### src/rtl/instr_encoder_if.sv
// Field-bundle input handshake plus instruction-memory write port of the encoder.
interface instr_encoder_if #(
    parameter int ADDR_W = 12
);
    logic              in_valid;
    logic              in_ready;
    logic [1:0]        cls;
    logic [4:0]        rd;
    logic [4:0]        rs1;
    logic [4:0]        rs2;
    logic [2:0]        funct3;
    logic [6:0]        funct7;
    logic [31:0]       imm;
    logic              mem_we;
    logic [ADDR_W-1:0] mem_addr;
    logic [31:0]       mem_wdata;
    logic              mem_ready;

    modport master (
        output in_valid, cls, rd, rs1, rs2, funct3, funct7, imm, mem_ready,
        input  in_ready, mem_we, mem_addr, mem_wdata
    );

    modport slave (
        input  in_valid, cls, rd, rs1, rs2, funct3, funct7, imm, mem_ready,
        output in_ready, mem_we, mem_addr, mem_wdata
    );
endinterface

### src/rtl/instr_encoder.sv
// Builds RV32I LOAD/STORE/R-type/BRANCH words from fields and streams them
// into instruction memory, one word per accepted bundle.
module instr_encoder #(
    parameter int ADDR_W    = 12,
    parameter int BASE_ADDR = 0,
    parameter int CNT_W     = 16
) (
    input  logic             clk,
    input  logic             rst,
    input  logic             restart,
    instr_encoder_if.slave   bus,
    output logic             err,
    output logic [CNT_W-1:0] words_written
);
    typedef enum logic { IDLE, WRITE } state_t;

    localparam logic [1:0] CLS_LOAD   = 2'b00;
    localparam logic [1:0] CLS_STORE  = 2'b01;
    localparam logic [1:0] CLS_RTYPE  = 2'b10;
    localparam logic [1:0] CLS_BRANCH = 2'b11;

    localparam logic [6:0] OP_LOAD   = 7'b0000011;
    localparam logic [6:0] OP_STORE  = 7'b0100011;
    localparam logic [6:0] OP_RTYPE  = 7'b0110011;
    localparam logic [6:0] OP_BRANCH = 7'b1100011;

    state_t            state;
    logic [ADDR_W-1:0] addr_q;
    logic [31:0]       wdata_q;
    logic [CNT_W-1:0]  count;
    logic [31:0]       enc;
    logic              legal;
    logic signed [31:0] simm;

    assign simm = $signed(bus.imm);

    // Range checks run on the full 32-bit value so out-of-range immediates
    // cannot alias into a legal-looking low field.
    always_comb begin
        enc   = 32'd0;
        legal = 1'b1;
        case (bus.cls)
            CLS_LOAD: begin
                enc   = {bus.imm[11:0], bus.rs1, bus.funct3, bus.rd, OP_LOAD};
                legal = (simm >= -32'sd2048) && (simm <= 32'sd2047);
            end
            CLS_STORE: begin
                enc   = {bus.imm[11:5], bus.rs2, bus.rs1, bus.funct3, bus.imm[4:0], OP_STORE};
                legal = (simm >= -32'sd2048) && (simm <= 32'sd2047);
            end
            CLS_RTYPE: begin
                enc   = {bus.funct7, bus.rs2, bus.rs1, bus.funct3, bus.rd, OP_RTYPE};
                legal = 1'b1;
            end
            CLS_BRANCH: begin
                enc   = {bus.imm[12], bus.imm[10:5], bus.rs2, bus.rs1, bus.funct3,
                         bus.imm[4:1], bus.imm[11], OP_BRANCH};
                legal = (simm >= -32'sd4096) && (simm <= 32'sd4094) && !bus.imm[0];
            end
            default: begin
                enc   = 32'd0;
                legal = 1'b0;
            end
        endcase
    end

    always_ff @(posedge clk) begin
        if (rst) begin
            state   <= IDLE;
            addr_q  <= ADDR_W'(BASE_ADDR);
            count   <= '0;
            wdata_q <= 32'd0;
            err     <= 1'b0;
        end else begin
            err <= 1'b0;
            case (state)
                IDLE: begin
                    if (restart) begin
                        addr_q <= ADDR_W'(BASE_ADDR);
                        count  <= '0;
                    end else if (bus.in_valid) begin
                        if (legal) begin
                            wdata_q <= enc;
                            state   <= WRITE;
                        end else begin
                            err <= 1'b1;
                        end
                    end
                end
                WRITE: begin
                    // restart is deliberately not looked at here: the write completes
                    if (bus.mem_ready) begin
                        addr_q <= addr_q + ADDR_W'(4);
                        count  <= count + CNT_W'(1);
                        state  <= IDLE;
                    end
                end
                default: state <= IDLE;
            endcase
        end
    end

    assign bus.in_ready  = (state == IDLE) && !restart && !rst;
    assign bus.mem_we    = (state == WRITE);
    assign bus.mem_addr  = addr_q;
    assign bus.mem_wdata = wdata_q;
    assign words_written = count;
endmodule

### src/flat_wrapper.sv
// flat-port wrapper written by rule: the top's interface ports become plain ports
module instr_encoder_flat 
#(
    parameter int ADDR_W    = 12,
    parameter int BASE_ADDR = 0,
    parameter int CNT_W     = 16
)
  (clk, rst, restart, err, words_written, bus_in_valid, bus_cls, bus_rd, bus_rs1, bus_rs2, bus_funct3, bus_funct7, bus_imm, bus_mem_ready, bus_in_ready, bus_mem_we, bus_mem_addr, bus_mem_wdata);
  instr_encoder_if #(.ADDR_W(ADDR_W)) bus_i ();
  input  logic clk;
  input  logic rst;
  input  logic restart;
  output logic err;
  output logic [CNT_W-1:0] words_written;
  input wire logic [$bits(bus_i.in_valid)-1:0] bus_in_valid;
  input wire logic [$bits(bus_i.cls)-1:0] bus_cls;
  input wire logic [$bits(bus_i.rd)-1:0] bus_rd;
  input wire logic [$bits(bus_i.rs1)-1:0] bus_rs1;
  input wire logic [$bits(bus_i.rs2)-1:0] bus_rs2;
  input wire logic [$bits(bus_i.funct3)-1:0] bus_funct3;
  input wire logic [$bits(bus_i.funct7)-1:0] bus_funct7;
  input wire logic [$bits(bus_i.imm)-1:0] bus_imm;
  input wire logic [$bits(bus_i.mem_ready)-1:0] bus_mem_ready;
  output wire logic [$bits(bus_i.in_ready)-1:0] bus_in_ready;
  output wire logic [$bits(bus_i.mem_we)-1:0] bus_mem_we;
  output wire logic [$bits(bus_i.mem_addr)-1:0] bus_mem_addr;
  output wire logic [$bits(bus_i.mem_wdata)-1:0] bus_mem_wdata;
  assign bus_i.in_valid = bus_in_valid;
  assign bus_i.cls = bus_cls;
  assign bus_i.rd = bus_rd;
  assign bus_i.rs1 = bus_rs1;
  assign bus_i.rs2 = bus_rs2;
  assign bus_i.funct3 = bus_funct3;
  assign bus_i.funct7 = bus_funct7;
  assign bus_i.imm = bus_imm;
  assign bus_i.mem_ready = bus_mem_ready;
  assign bus_in_ready = bus_i.in_ready;
  assign bus_mem_we = bus_i.mem_we;
  assign bus_mem_addr = bus_i.mem_addr;
  assign bus_mem_wdata = bus_i.mem_wdata;
  instr_encoder #(.ADDR_W(ADDR_W), .BASE_ADDR(BASE_ADDR), .CNT_W(CNT_W)) u_core (.clk(clk), .rst(rst), .restart(restart), .bus(bus_i), .err(err), .words_written(words_written));
endmodule
### config.mk
export PLATFORM = ihp-sg13g2
export DESIGN_NAME = instr_encoder_flat
export DESIGN_NICKNAME = d
export VERILOG_FILES = /design/src/rtl/instr_encoder_if.sv /design/src/rtl/instr_encoder.sv /design/src/flat_wrapper.sv
export SDC_FILE = /design/constraint.sdc
export NUM_CORES = 1
export LEC_CHECK = 0
export BUFFER_PORTS_ARGS = -buffer_cell sg13g2_buf_2
export CORE_ASPECT_RATIO = 0.5
export CORE_MARGIN = 20
export CORE_UTILIZATION = 25
export CTS_BUF_LIST = sg13g2_buf_4
export CTS_CLUSTER_SIZE = 7
export DETAILED_ROUTE_END_ITERATION = 8
export GPL_ROUTABILITY_DRIVEN = 1
export MAX_ROUTING_LAYER = Metal4
export PLACE_DENSITY = 0.55
export SYNTH_ARGS = -nofsm -noshare
export SYNTH_HDL_FRONTEND = slang
export SYNTH_SLANG_ARGS = --single-unit
### constraint.sdc
create_clock -name clk -period 1.5 [get_ports clk]
set_clock_uncertainty 0.05 [all_clocks]
set_input_delay 0.075 -clock clk [delete_from_list [all_inputs] [get_ports clk]]
set_output_delay 0.075 -clock clk [all_outputs]
set_load 0.005 [all_outputs]
==> metrics.yaml <==
status: "complete, but fails checks"
violations: "max-fanout violations"
viasPerCell: 4.908
synthTopCellsByArea: "dfrbpq_1 (49%), mux2_1 (9.2%), nor2b_1 (6.1%), nor2_1 (4.2%), a21oi_1 (4.1%)"
leakage_nw: 907.9
reg2reg_from: "u_core.bus.mem_we"
grt_overflow: 0
crit_start: "u_core.bus.mem_we"
clockBufferDepth: 2
netSwitchingPower_mw: 0.5031
core_area_um2: 21750
pwr-share-clk_pct: 25.9
start_util_pct: 26.19
port_buffers: 122
yosysTopAreaCell: "dfrbpq_1"
setup_tns_ns: 0
final.min_clock_period_ns: 1.381
clk_latency_ns: 0.27
diodes: 0
comb_power_share_pct: 7.4
die_y_um: 146.7
rows: 27
syn_inst: 339
grt_setup_unrepaired: "no"
area_growth_pct: 34.65
num_vias: 2724
setup_viol: 0
min_path_type: "input port to register"
dr.pass1.iters: 4
critical_path.slowest_cell: "dfrbpq_1"
syn_avg_cell_area_um2: 16.81
end_kind: "register"
antenna_found_initial: 0
final_area_um2: 7671
drv_fanout: 1
yosysWarnings: 1
routabilityCongestion: 0.7196
grt_pass1_vias: 2952
postRouteAntennaNets: 0
max_freq_mhz: 724.3
clockRootBuffer: "buf_4"
min_period_over_period_pct: 92.05
max_slew_margin_pct: 89.18
synth_cell_types: 32
syn-cell-area_um2: 5697
taps: 0
grt_pass1_wl_mm: 19.99
crit_buf_inv: 1
slowest_delay_ns: 0.23
fill_cells: 1449
crit_chain: "mux2_1 -> and4_1 -> buf_1 -> nand4_1 -> xor2_1 -> nor2_1"
crit_fanout: 8
power.density_nw_per_um2: 406.8
worst_pin_slew_ns: 0.2713
cts_buffers: 17
critPathKind: "register to register"
drive_gt1_share_pct: 26.13
die_x_um: 253.5
arrival_ns: 1.48
switching_share_pct: 16.12
ys_ff_latch: 57
clock-sinks: 57
global_route.usage.total_pct: 6.580
cts_tree: "done"
drcViolationCount: 0
ios: 127
drt-initial-drc-count: 106
peakVddDrop_v: 0.008599
clk_pin_slew_worst_paths_ns: 0.04
internal_power_mw: 2.617
dp.final_hpwl_mm: 10.67
cp_top_family: "simple AND/OR/NAND/NOR gates"
wl_per_cell_um: 23.34
die-area_um2: 37200
final_cell_mix: "buf_2 (123), dfrbpq_1 (57), tiehi (57)"
htreeDepth: 4
drv_cap: 0
critPathLaunchType: "register"
synth-seq-area-share_pct: 49.01
p_total_mw: 3.121
grt_max_degree: 17
required_ns: 1.60
final_common_cell: "buf_2"
seq_power_share_pct: 66.7
fin_nets: 614
placement.cell_area_um2: 7207
min-delay-start: "bus_funct7[0]"
yosysTopAreaCellShare_pct: 49.01
hold_viol: 0
worst_hold_slack_ns: 0.03477
wirelength_mm: 12.95
drv_slew: 0
-- through the flow --
step / setup slack, ns / std cells / util (%)
final: 0.1193 / 555 / 35.27
after global routing: 0.03634 / 555 / 35.27
after CTS: 0.1122 / 555 / 35.27
after detailed placement: 0.09963 / 520 / 33.13
after global placement: 0.1267 / 520 / 33.13
after floorplan: 0.2731 / 398 / -
-- synth_stat cells --
cell	count
a21o_1	2
a21oi_1	26
a21oi_2	1
a221oi_1	1
a22oi_1	1
and2_1	10
and3_1	4
and4_1	2
buf_1	19
buf_2	1
buf_4	2
buf_8	2
dfrbpq_1	57
inv_1	7
mux2_1	29
nand2_1	28
nand2b_1	8
nand3_1	6
nand3b_1	2
nand4_1	13
nor2_1	33
nor2b_1	38
nor3_1	4
nor4_1	6
nor4_2	1
o21ai_1	12
or3_1	1
or4_1	1
tiehi	1
tielo	1
xnor2_1	5
xor2_1	15
-- routing by layer --
metal   GRT usage [%]  vias to the layer above  share of wire (%)  wire, µm
Metal5              -                        -                  0         0
Metal4              0                        0               0.69        89
Metal3          6.720                       16                 38      4877
Metal2          12.97                     1158                 62      7985
Metal1              -                     1550                  -         -
-- area by class of cell --
type	instances	area, µm²	share of cell area, %
repair buffers	157	1484	19.35
multi-input cells	249	2629	34.27
clock buffers	17	246.8	3.217
tie cells	61	442.7	5.771
clock inverters	7	38.10	0.4967
inverters	7	38.10	0.4967
flip-flops and latches	57	2792	36.40
-- flip-flops by register name, indices dropped and copies added (netlist names) --
name	cells
u_core.bus.mem_addr	10
u_core.bus.mem_wdata	29
u_core.bus.mem_we	1
u_core.err	1
u_core.words_written	16
-- worst min-delay path, delay by kind of cell --
| kind | cells | cell delay [ns] |
|---|---|---|
| buffers and inverters | 1 | 0.06 |
| AO/OA/AOI/OAI | 1 | 0.05 |
| AND/OR/NAND/NOR | 1 | 0.03 |
| multiplexers | 1 | 0.11 |
-- cell families after synthesis --
kind of cell | synth area share (%)
DFF | 49.01
and+or+nand+nor | 24.62
other | 0.2548
buffers and inverters | 4.586
xor gates and xnor gates | 5.096
muxes | 9.236
AOI/OAI and AO/OA | 7.197
-- path summary, 6_finish.rpt --
| check | to | slack (ns) | depth (start not counted) |
|---|---|---|---|
| worst max-delay path | u_core.words_written[10] | 0.12 | 6 |
| worst max register to register | u_core.words_written[10] | 0.12 | 6 |
| worst min register to register | u_core.bus.mem_wdata[1] | 0.27 | 2 |
| worst min-delay path | u_core.bus.mem_wdata[25] | 0.03 | 4 |
-- repair_timing --
action / CTS / global route
hold buffers: 11 / 0
endpoints found under the hold margin: 11 / 0
setup buffers: 0 / 0
endpoints found under the setup margin: 0 / 0
resized for setup: 0 / 0
-- power by group through the flow --
stage	sequential [mW]	clock (mW)	combinational, mW
6_report	2.08	0.810	0.230
3_5_place_dp	2.11	0	0.213
2_1_floorplan	2.10	0	0.114
5_1_grt	2.08	0.911	0.260
3_3_place_gp	2.11	0	0.212
4_1_cts	2.08	0.845	0.231
Note: power is estimated with default switching activity, not from simulation.
